File: src/rtl/qos_rr_aging_arbiter.sv
// ---------------------------------------------------------------------------
// qos_rr_aging_arbiter
//
// Packet-level arbiter for STREAM_COUNT requesting streams. A decision is
// taken in IDLE. The winner keeps a registered one-hot grant until its packet
// ends, either on last&ready or because its request drops. Priority tiers, in
// order, are:
//   1. Starved ("aged") streams whose wait counter has reached AGE_LIMIT.
//   2. Requesting streams whose qos equals the maximum requesting qos.
// Ties inside the winning tier rotate round-robin, starting after the
// previous winner.
//
// Ports
//   clk          rising-edge clock
//   nrst         asynchronous active-low reset
//   en           permits new arbitration decisions (IDLE only)
//   req[N]       per-stream request, held for the whole packet
//   qos[N]       per-stream priority, larger = higher, sampled at decision
//   last[N]      per-stream final-beat marker
//   ready        downstream accepts the current beat
//   grant[N]     registered one-hot grant
//   grant_valid  OR of grant
//   grant_idx    index of the granted stream, held while grant_valid=0
// ---------------------------------------------------------------------------
module qos_rr_aging_arbiter #(
   parameter int STREAM_COUNT = 4,
   parameter int T_QOS__WIDTH = 4,
   parameter int AGE_LIMIT    = 8
) (
   input  logic                            clk,
   input  logic                            nrst,
   input  logic                            en,
   input  logic [STREAM_COUNT-1:0]         req,
   input  logic [T_QOS__WIDTH-1:0]         qos [STREAM_COUNT],
   input  logic [STREAM_COUNT-1:0]         last,
   input  logic                            ready,
   output logic [STREAM_COUNT-1:0]         grant,
   output logic                            grant_valid,
   output logic [$clog2(STREAM_COUNT)-1:0] grant_idx
);

   localparam int IDX_W = $clog2(STREAM_COUNT);
   // With aging disabled, a 1-bit counter is kept so the declaration stays
   // legal. It is never allowed to leave zero.
   localparam int AGE_W = (AGE_LIMIT > 0) ? $clog2(AGE_LIMIT + 1) : 1;

   typedef enum logic {
      IDLE   = 1'b0,
      LOCKED = 1'b1
   } state_t;

   state_t                  state_q, state_d;
   logic [STREAM_COUNT-1:0] grant_q, grant_d;
   logic [IDX_W-1:0]        idx_q, idx_d;
   logic [IDX_W-1:0]        rr_ptr_q, rr_ptr_d;
   logic [AGE_W-1:0]        age_q [STREAM_COUNT];
   logic [AGE_W-1:0]        age_d [STREAM_COUNT];

   logic [T_QOS__WIDTH-1:0] max_qos;
   logic [STREAM_COUNT-1:0] aged;
   logic [STREAM_COUNT-1:0] eligible;
   logic                    win_found;
   logic [IDX_W-1:0]        win_idx;
   logic                    issue;

   assign grant       = grant_q;
   assign grant_valid = |grant_q;
   assign grant_idx   = idx_q;

   // ------------------------------------------------------------------------
   // Winner selection (only consumed in IDLE)
   // ------------------------------------------------------------------------
   always_comb begin
      // NOTE: every variable written here gets a default first; a path that
      // leaves one unassigned would infer a latch.
      max_qos = '0;
      for (int i = 0; i < STREAM_COUNT; i++) begin
         if (req[i] && (qos[i] > max_qos)) begin
            max_qos = qos[i];
         end
      end
   end

   always_comb begin
      aged     = '0;
      eligible = '0;
      for (int i = 0; i < STREAM_COUNT; i++) begin
         aged[i] = (AGE_LIMIT > 0) && req[i] && (age_q[i] == AGE_W'(AGE_LIMIT));
      end
      // Starved streams pre-empt the qos tier entirely.
      for (int i = 0; i < STREAM_COUNT; i++) begin
         eligible[i] = (|aged) ? aged[i] : (req[i] && (qos[i] == max_qos));
      end
   end

   // Round-robin: the first eligible stream after rr_ptr, ascending with wrap.
   always_comb begin
      int cand;
      cand      = 0;
      win_found = 1'b0;
      win_idx   = '0;
      for (int off = 1; off <= STREAM_COUNT; off++) begin
         cand = int'(rr_ptr_q) + off;
         if (cand >= STREAM_COUNT) begin
            cand = cand - STREAM_COUNT;
         end
         if (!win_found && eligible[cand]) begin
            win_found = 1'b1;
            win_idx   = IDX_W'(cand);
         end
      end
   end

   // ------------------------------------------------------------------------
   // FSM next state and grant
   // ------------------------------------------------------------------------
   always_comb begin
      state_d  = state_q;
      grant_d  = grant_q;
      idx_d    = idx_q;
      rr_ptr_d = rr_ptr_q;
      issue    = 1'b0;
      case (state_q)
         IDLE: begin
            grant_d = '0;
            if (en && win_found) begin
               issue          = 1'b1;
               state_d        = LOCKED;
               grant_d[win_idx] = 1'b1;
               idx_d          = win_idx;
               rr_ptr_d       = win_idx;
            end
         end
         LOCKED: begin
            // A dropped request aborts the packet whatever ready/last say.
            // The release cycle never arbitrates, so grants are always
            // separated by at least one grant=0 cycle.
            if (!req[idx_q] || (ready && last[idx_q])) begin
               state_d = IDLE;
               grant_d = '0;
            end
         end
         default: begin
            state_d = IDLE;
            grant_d = '0;
         end
      endcase
   end

   // ------------------------------------------------------------------------
   // Per-stream wait counters
   // ------------------------------------------------------------------------
   always_comb begin
      for (int i = 0; i < STREAM_COUNT; i++) begin
         if (!req[i] || grant_q[i] || (issue && (win_idx == IDX_W'(i)))) begin
            age_d[i] = '0;
         end else if (age_q[i] < AGE_W'(AGE_LIMIT)) begin
            age_d[i] = age_q[i] + AGE_W'(1);
         end else begin
            age_d[i] = age_q[i];
         end
      end
   end

   // ------------------------------------------------------------------------
   // State registers
   // ------------------------------------------------------------------------
   always_ff @(posedge clk or negedge nrst) begin
      if (!nrst) begin
         state_q  <= IDLE;
         grant_q  <= '0;
         idx_q    <= '0;
         // Pointing at the last stream makes stream 0 win the first tie.
         rr_ptr_q <= IDX_W'(STREAM_COUNT - 1);
         // NOTE: the age array is a handful of flops feeding the priority
         // decision, not a RAM, so every entry must be reset.
         for (int i = 0; i < STREAM_COUNT; i++) begin
            age_q[i] <= '0;
         end
      end else begin
         // NOTE: non-blocking assignments here keep every register sampling
         // the pre-edge values computed by the combinational blocks.
         state_q  <= state_d;
         grant_q  <= grant_d;
         idx_q    <= idx_d;
         rr_ptr_q <= rr_ptr_d;
         for (int i = 0; i < STREAM_COUNT; i++) begin
            age_q[i] <= age_d[i];
         end
      end
   end

endmodule

File: config.mk
export PLATFORM = ihp-sg13g2
export DESIGN_NAME = qos_rr_aging_arbiter
export DESIGN_NICKNAME = d
export VERILOG_FILES = /design/src/rtl/qos_rr_aging_arbiter.sv
export SDC_FILE = /design/constraint.sdc
export NUM_CORES = 1
export LEC_CHECK = 0
export BUFFER_PORTS_ARGS = -buffer_cell sg13g2_buf_2
export CAP_MARGIN = 40
export CORE_MARGIN = 20
export CORE_UTILIZATION = 57
export CTS_CLUSTER_SIZE = 7
export DETAILED_ROUTE_END_ITERATION = 16
export HOLD_SLACK_MARGIN = 0.06
export PLACE_DENSITY_LB_ADDON = 0.25
export SLEW_MARGIN = 10
export SYNTH_ARGS = -nofsm -noshare
export SYNTH_HDL_FRONTEND = slang
export SYNTH_SLANG_ARGS = --single-unit
File: constraint.sdc
create_clock -name clk -period 5.85 [get_ports clk]
set_clock_uncertainty 0.05 [all_clocks]
set_input_delay 1.17 -clock clk [delete_from_list [all_inputs] [get_ports clk]]
set_output_delay 1.17 -clock clk [all_outputs]
set_load 0.02 [all_outputs]
==> flow_metrics.py, run 1 <==
metrics = {
    "sta": {
        "min_period_ns": 4.53,
        "setup_viol": 0,
        "tns_ns": 0,
        "slew_violations": 0,
        "min_period_over_period": 0.774,
        "fanout_violations": 0,
        "fin_ws_ns": 1.32,
        "rsz0062_at_grt": "no",
        "tightest_slew_ns": 0.482,
        "timing.fmax_mhz": 221,
        "hold_violations": 0,
        "slew-limit-headroom": 0.808,
        "holdWs_ns": 0.279,
    },
    "die": {
        "coreArea_um2": 8100,
        "die_area_um2": 17800,
        "io-pin-count": 35,
        "tap_cells": 0,
        "core.rowCount": 23,
        "die_w_um": 133,
        "floorplan.die.height_um": 133,
        "start_util": 0.613,
    },
    "clock_network": {
        "cts_max_level": 2,
        "cts_hold_buf": 0,
        "path_clk_slew_ns": 0.05,
        "cts_made_buffers": 5,
        "cts_tree": "built",
        "postCtsSetupRepairBufs": 0,
        "cts_root_buf": "buf_4",
        "cts.sinks": 25,
        "post_cts_resized": 0,
        "clock_path_buffers": 2,
        "clk_latency_ns": 0.20,
    },
    "outcome": {
        "outcome": "finished clean",
    },
    "critical_path": {
        "path_class": "in -> reg",
        "start_kind": "input pin",
        "worstPathRequired_ns": 5.88,
        "cp_max_fo": 8,
        "cp-end-kind": "flop",
        "crit_path_max_incr_delay_ns": 0.52,
        "crit_path_frequent_cell": "a221oi_1",
        "cp_data_arrival_time_ns": 4.56,
        "crit_slowest_cell": "a221oi_1",
        "crit_chain": "buf_2 -> or2_1 -> a221oi_1 -> nand3b_1 -> nand4_1 -> a221oi_1 -> and2_1 -> a22oi_1 -> nor2_1 -> xnor2_1 -> nand4_1 -> or4_1 -> a221oi_1 -> or4_1 -> buf_1 -> mux2_1",
    },
    "yosys": {
        "syn-cell-area_um2": 4970,
        "synth_area_leader_cell": "dfrbpq_1",
        "synthTopCellsByArea": "dfrbpq_1, nand2_1, a21oi_1, a221oi_1, nand2b_1",
        "syn_nets": 418,
        "synth-seq-area-share": 0.247,
        "synth_most_common_cell": "nand2_1",
        "synth_ff_type": "dfrbpq_1",
        "yosysTopAreaCellShare": 0.247,
        "ys_types": 36,
        "yosys-top-cells-count": "nand2_1, a21oi_1, inv_1",
        "syn_area_per_cell_um2": 12.7,
        "yosys_warnings": 1,
        "syn_inst": 390,
        "ys_ff_latch": 25,
    },
    "power": {
        "peakVddDrop_uv": 1090,
        "power.density_nw_per_um2": 113,
        "leakagePower_uw": 0.202,
    },
    "global_route": {
        "antenna_found_initial": 0,
        "track_usage": 0.0784,
        "grt_overflow": 0,
        "grt_pass1_wl_um": 16200,
        "grt_max_degree": 9,
        "grt_pass1_vias": 2723,
    },
    "routing": {
        "ant_nets": 0,
        "drt_iter0_drc": 160,
        "post_drt_wl_per_cell_um": 24.0,
        "vias_per_cell": 6.73,
        "drc": 0,
        "via_count": 2808,
        "dr.pass1.iters": 4,
        "totalWireLength_um": 10000,
    },
    "placement": {
        "dp_slack_ns": 1.21,
        "gp_congestion": 0.519,
        "hpwl_um": 8230,
        "placedInstanceArea_um2": 5010,
        "port_buffers": 34,
    },
    "cells_and_area": {
        "drive_gt1_frac": 0.120,
        "finalInstanceArea_um2": 5100,
        "area_growth_pct": 2.74,
        "final_core_util": 0.630,
        "n_antenna_cell": 0,
        "nets": 444,
    },
    "run": {
        "cap_violations": 0,
    },
    "hold_path": {
        "hold_path_class": "reg -> reg",
    },
}
[metrics by stage]
stage / power, uW / std cells
floorplan: 471 / 390
global placement: 501 / 409
detailed placement: 506 / 409
CTS: 577 / 417
global route: 609 / 417
finish: 578 / 417
[per-layer routing]
layer	part of all wire	track usage	vias up	routed length (um)
Metal5	0	0	-	0
Metal4	0.035	0	0	350
Metal3	0.45	0.125	68	4540
Metal2	0.51	0.197	1286	5130
Metal1	-	-	1454	-
[final cells by class]
class	instances	area (um^2)
Clock buffer	5	72.6
Sequential cell	25	1220
Multi-Input combinational cell	307	3220
Inverter	27	149
Timing Repair Buffer	50	425
Clock inverter	3	16.3
Fill cell	483	2990
[critical path: cells and delay by family]
kind	cells	cell delay, ns
and+or+nand+nor	8	1.61
AOI/OAI and AO/OA	4	1.25
buffers and inverters	2	0.26
muxes	1	0.13
xor gates and xnor gates	1	0.12
[cells by family (layout without fill, tap and decap cells)]
family	after synthesis	count (layout)	share of synthesized area
flip-flops	25	25	0.247
multiplexers	7	7	0.0256
AO/OA/AOI/OAI	94	94	0.203
AND/OR/NAND/NOR	190	190	0.372
XOR/XNOR	16	16	0.0468
buffers and inverters	58	85	0.106
[final timing paths]
| check | endpoint | depth (start not counted) | slack (ns) | from |
|---|---|---|---|---|
| worst max-delay path | grant_idx[0] | 16 | 1.32 | qos[11] |
| worst min-delay path | grant[3] | 2 | 0.28 | grant[3] |
| worst max register to register | rr_ptr_q[0] | 12 | 3.71 | age_q[9] |
| worst min register to register | grant[3] | 2 | 0.28 | grant[3] |
| max in group asynchronous | age_q[14] | 3 | 4.09 | nrst |
| min in group asynchronous | age_q[3] | 1 | 1.11 | nrst |
[where the power goes]
part	switching, uW	internal, uW	total (uW)
Clock	38.0	33.1	71.3
Combinational	120	87.7	208
Sequential	23.2	275	298
[sequential cells by signal, indices dropped and copies added (netlist names)]
signal / cells
grant: 4
state_q: 1
rr_ptr_q: 2
age_q: 16
grant_idx: 2
[cell usage in the layout, fill, tap and decap left out, drive strengths merged, types with 6 or more instances in the layout]
cell type,netlist,final
nor2b,7,7
o21ai,23,23
buf,31,55
nor4,6,6
and3,10,10
nor2,23,23
nand2b,24,24
a22oi,10,10
a221oi,15,15
a21o,12,12
and4,9,9
and2,12,12
a21oi,34,34
or4,7,7
nand4,18,18
xnor2,12,12
nand2,44,44
mux2,7,7
dfrbpq,25,25
or2,9,9
nand3b,8,8
inv,27,30
(Power assumes the default switching activity.)
==> run 2: changes to the inputs <==
ABC_AREA = 1   (was not set)
clock period = 4.4 ns   (was 5.85 ns; I/O delays follow)
==> run 2 against run 1 <==
  * Core utilization up 3.2 points
  * Total power up 72%
  * Critical path type unchanged
  * Sequential power up 52%
  * Combinational power up 120%
  * Routed wire length down 25%
==> flow_metrics.py, run 2 <==
metrics = {
    "yosys": {
        "yosys_warnings": 1,
        "synth_compound_area_frac": 0.0483,
        "synth-simple-area-share": 0.507,
        "synth_xor_area_frac": 0.0626,
        "synth_area_leader_cell": "dfrbpq_1",
        "ys_types": 27,
        "ys_ff_latch": 25,
        "syn_area_per_cell_um2": 11.8,
        "synth-seq-area-share": 0.311,
        "muxShareOfSynthArea": 0,
        "yosysTopAreaCellShare": 0.311,
        "synth_comb_area_leader": "simple AND/OR/NAND/NOR gates",
        "synth_most_common_cell": "nand2_1",
        "synthTopCellsByArea": "dfrbpq_1, nand2_1, nand3_1, nand2_2, inv_1",
        "syn_nets": 363,
        "synth_ff_type": "dfrbpq_1",
        "syn_inst": 335,
        "yosys-top-cells-count": "nand2_1, nand3_1, inv_1",
        "syn-cell-area_um2": 3940,
    },
    "global_route": {
        "track_usage": 0.0693,
        "antenna_found_initial": 0,
        "grt_pass1_vias": 2241,
        "grt_overflow": 0,
        "grt_max_degree": 9,
        "grt_pass1_wl_um": 12500,
    },
    "clock_network": {
        "cts_max_level": 2,
        "postCtsSetupRepairBufs": 0,
        "clk_latency_ns": 0.20,
        "cts_tree": "built",
        "clock_path_buffers": 2,
        "path_clk_slew_ns": 0.04,
        "cts.sinks": 25,
        "post_cts_resized": 0,
        "cts_hold_buf": 0,
        "cts_made_buffers": 5,
        "cts_root_buf": "buf_4",
    },
    "sta": {
        "min_period_over_period": 0.851,
        "slew_violations": 0,
        "tns_ns": 0,
        "setup_viol": 0,
        "timing.fmax_mhz": 267,
        "fanout_violations": 0,
        "rsz0062_at_grt": "no",
        "hold_violations": 0,
        "min_period_ns": 3.74,
        "fin_ws_ns": 0.657,
        "tightest_slew_ns": 0.272,
        "slew-limit-headroom": 0.892,
    },
    "die": {
        "floorplan.die.height_um": 123,
        "die_w_um": 123,
        "coreArea_um2": 6550,
        "io-pin-count": 35,
        "start_util": 0.602,
        "core.rowCount": 21,
        "die_area_um2": 15200,
        "tap_cells": 0,
    },
    "routing": {
        "dr.pass1.iters": 4,
        "drc": 0,
        "top_layer": "Metal4",
        "totalWireLength_um": 7470,
        "drt_iter0_drc": 95,
        "ant_nets": 0,
        "post_drt_wl_per_cell_um": 19.7,
        "wl_metal4_um": 237,
        "wl_metal3_um": 3130,
        "via_count": 2169,
        "wl_metal2_um": 4110,
        "vias_per_cell": 5.72,
    },
    "hold_path": {
        "min_from": "grant[3]",
        "hold_path_class": "reg -> reg",
        "min_path_cells": 2,
        "hold_end": "grant[3]",
    },
    "critical_path": {
        "r2r_cells": 17,
        "crit_path_frequent_cell": "nand2_2",
        "path_class": "in -> reg",
        "crit_family": "simple AND/OR/NAND/NOR gates",
        "cp_max_fo": 7,
        "r2r_slack_ns": 2.41,
        "r2r_start": "age_q[10]",
        "start_kind": "input pin",
        "path_buf_inv": 1,
        "regToRegEndpoint": "age_q[0]",
        "worstPathRequired_ns": 4.42,
        "cp_data_arrival_time_ns": 3.77,
        "crit_path_max_incr_delay_ns": 0.23,
        "crit_slowest_cell": "nand3_1",
        "cp-end-kind": "flop",
    },
    "power": {
        "power.total_uw": 996,
        "peakVddDrop_uv": 4430,
        "leakagePower_uw": 0.157,
        "power.density_nw_per_um2": 229,
    },
    "run": {
        "cap_violations": 0,
    },
    "cells_and_area": {
        "final_core_util": 0.662,
        "drive_gt1_frac": 0.227,
        "layout_commonest_cell": "nand2_1",
        "regMostFlops": "age_q",
        "n_antenna_cell": 0,
        "area_growth_pct": 10.0,
        "nets": 406,
        "layout_common_cells": "nand2_1, inv_1, nand3_1, buf_2, nand2_2",
        "largest_reg_flops": 16,
    },
    "placement": {
        "dp_slack_ns": 0.491,
        "port_buffers": 34,
        "gp_congestion": 0.503,
        "hpwl_um": 6350,
    },
    "outcome": {
        "outcome": "finished clean",
    },
}
-- run 2: worst max path at each step --
| stage | start | depth (start not counted) | endpoint |
|---|---|---|---|
| after floorplan | qos[10] | 34 | age_q[10] |
| after global placement | req[0] | 33 | age_q[13] |
| after detailed placement | req[0] | 30 | age_q[15] |
| after CTS | req[0] | 29 | age_q[15] |
| after global routing | req[0] | 34 | age_q[15] |
| final | req[0] | 30 | age_q[15] |
-- run 2: cells by family (layout without fill, tap and decap cells) --
family / Yosys count / in the layout
AOI/OAI and AO/OA: 20 / 20
xor gates and xnor gates: 17 / 17
buffers and inverters: 47 / 91
DFF: 25 / 25
and+or+nand+nor: 226 / 226
-- run 2: layout make-up --
| class | instances | area (um^2) |
|---|---|---|
| multi-input combinational | 263 | 2440 |
| fill | 366 | 2220 |
| sequential | 25 | 1220 |
| timing repair buffer | 38 | 337 |
| inverter | 45 | 250 |
| clock buffer | 5 | 72.6 |
| clock inverter | 3 | 16.3 |
-- run 2: worst min-delay path: stages, from the launching register on --
cell and delay, ns:
dfrbpq_1 0.20, nand2_1 0.05, o21ai_1 0.05
-- run 2: metal layers --
| metal | vias to the layer above | GRT usage |
|---|---|---|
| Metal1 | 1173 | - |
| Metal2 | 953 | 0.181 |
| Metal3 | 43 | 0.106 |
| Metal4 | 0 | 0 |
| Metal5 | - | 0 |
-- run 2: power breakdown --
| group | total, uW | internal, uW | switching [uW] |
|---|---|---|---|
| clock | 93.4 | 44.1 | 49.2 |
| sequential | 452 | 411 | 41.1 |
| combinational | 450 | 183 | 267 |
-- run 2: metrics by stage --
step	area, um^2	instances	hold WS, ns
after global placement	4250	371	0.263
final	4340	379	0.274
after detailed placement	4250	371	0.259
after global routing	4340	379	0.285
after CTS	4340	379	0.275
after floorplan	3940	335	0.266
==> run 3: changes to the inputs <==
CORE_UTILIZATION = 41   (was 57)
clock period = 4.34 ns   (was 4.4 ns; I/O delays follow)
==> run 3 against run 2 <==
  * Final cell count unchanged
  * Highest routed layer unchanged
  * Sequential share of layout area unchanged
  * Design area stayed put
  * Clock power grew 0.7%
  * Critical endpoint is now age_q[14]
==> flow_metrics.py, run 3 (synthesis gave the netlist of run 2 again) <==
metrics = {
    "sta": {
        "fanout_violations": 0,
        "slew_violations": 0,
        "min_period_ns": 3.71,
        "min_period_over_period": 0.856,
        "setup_viol": 0,
        "tightest_slew_ns": 0.267,
        "timing.fmax_mhz": 269,
        "holdWs_ns": 0.267,
        "rsz0062_at_grt": "no",
        "hold_violations": 0,
        "tns_ns": 0,
        "slew-limit-headroom": 0.893,
    },
    "critical_path": {
        "worstPathRequired_ns": 4.36,
        "start_kind": "input pin",
        "crit_path_max_incr_delay_ns": 0.25,
        "cp-end-kind": "flop",
        "crit_path_frequent_cell": "nand2_2",
        "cp_data_arrival_time_ns": 3.74,
        "crit_slowest_cell": "nand3_1",
        "cp_max_fo": 7,
        "path_class": "in -> reg",
    },
    "hold_path": {
        "hold_path_class": "reg -> reg",
    },
    "routing": {
        "post_drt_wl_per_cell_um": 19.9,
        "vias_per_cell": 5.54,
        "dr.pass1.iters": 4,
        "totalWireLength_um": 7550,
        "via_count": 2098,
        "ant_nets": 0,
        "drc": 0,
        "drt_iter0_drc": 123,
        "wl_metal3_um": 3370,
        "wl_metal4_um": 143,
        "wl_metal2_um": 4040,
    },
    "cells_and_area": {
        "layout_common_cells": "nand2_1, inv_1, nand3_1, buf_2, nand2_2",
        "drive_gt1_frac": 0.227,
        "area_growth_pct": 10.0,
        "fillCellCount": 588,
        "final_core_util": 0.471,
        "layout_commonest_cell": "nand2_1",
        "largest_reg_flops": 16,
        "n_antenna_cell": 0,
        "nets": 406,
        "regMostFlops": "age_q",
    },
    "die": {
        "core.rowCount": 25,
        "die_area_um2": 19100,
        "floorplan.die.height_um": 138,
        "tap_cells": 0,
        "die_w_um": 138,
        "io-pin-count": 35,
        "coreArea_um2": 9210,
        "start_util": 0.428,
    },
    "power": {
        "peakVddDrop_uv": 4220,
        "power.share.switching": 0.354,
        "power_frac_comb": 0.452,
        "p_switching_uw": 355,
        "leakagePower_uw": 0.319,
        "seqPwrFrac": 0.455,
        "power.density_nw_per_um2": 231,
        "internal_power_uw": 647,
        "clock_power_share": 0.094,
    },
    "global_route": {
        "antenna_found_initial": 0,
        "grt_pass1_wl_um": 12400,
        "track_usage": 0.0559,
        "grt_max_degree": 9,
        "grt_pass1_vias": 2174,
        "grt_overflow": 0,
    },
    "run": {
        "cap_violations": 0,
    },
    "clock_network": {
        "clk_latency_ns": 0.19,
        "cts_max_level": 2,
        "cts_hold_buf": 0,
        "clock_path_buffers": 2,
        "cts.sinks": 25,
        "path_clk_slew_ns": 0.05,
        "post_cts_resized": 0,
        "cts_root_buf": "buf_4",
        "cts_made_buffers": 5,
        "cts_tree": "built",
        "postCtsSetupRepairBufs": 0,
    },
    "outcome": {
        "outcome": "finished clean",
    },
    "placement": {
        "port_buffers": 34,
        "hpwl_um": 6390,
        "gp_congestion": 0.538,
    },
}
## run 3: path summary, 6_finish.rpt
path                            cells past startpoint        end     start  slack [ns]
worst max-delay path                               32  age_q[14]    req[0]        0.63
worst min-delay path                                2   grant[2]  grant[2]        0.27
worst max register to register                     17  age_q[14]  age_q[6]        2.33
worst min register to register                      2   grant[2]  grant[2]        0.27
max in group asynchronous                           3  age_q[12]      nrst        2.87
min in group asynchronous                           1   grant[2]      nrst        0.83
## run 3: power by group through the flow
stage / combinational (uW) / sequential [uW] / clock (uW)
5_1_grt: 506 / 462 / 103
6_report: 453 / 455 / 94.1
2_1_floorplan: 342 / 463 / 0
3_5_place_dp: 452 / 461 / 0
4_1_cts: 455 / 456 / 96.1
3_3_place_gp: 452 / 460 / 0
## run 3: final cells by class
class | count | area [um^2] | share of cell area
flip-flops and latches | 25 | 1220 | 0.282
multi-input cells | 263 | 2440 | 0.562
clock buffers | 5 | 72.6 | 0.0167
inverters | 45 | 250 | 0.0577
clock inverters | 3 | 16.3 | 0.00376
repair buffers | 38 | 337 | 0.0778
## run 3: per-stage QoR
stage / worst slack [ns] / area [um^2] / power (uW) / instances
after floorplan: 0.978 / 3940 / 806 / 335
after global placement: 0.485 / 4250 / 912 / 371
after detailed placement: 0.440 / 4250 / 913 / 371
after CTS: 0.617 / 4340 / 1010 / 379
after global routing: 0.253 / 4340 / 1070 / 379
final: 0.626 / 4340 / 1000 / 379
## run 3: worst max-delay path, delay by kind of cell
| kind | cells | cell delay, ns |
|---|---|---|
| buf+inv | 1 | 0.11 |
| compound gates | 1 | 0.11 |
| simple gates | 30 | 2.62 |
## run 3: metal layers
metal	up-vias	GRT usage	part of all wire
Metal5	-	0	0
Metal4	0	0	0.019
Metal3	22	0.0894	0.45
Metal2	897	0.140	0.53
Metal1	1179	-	-
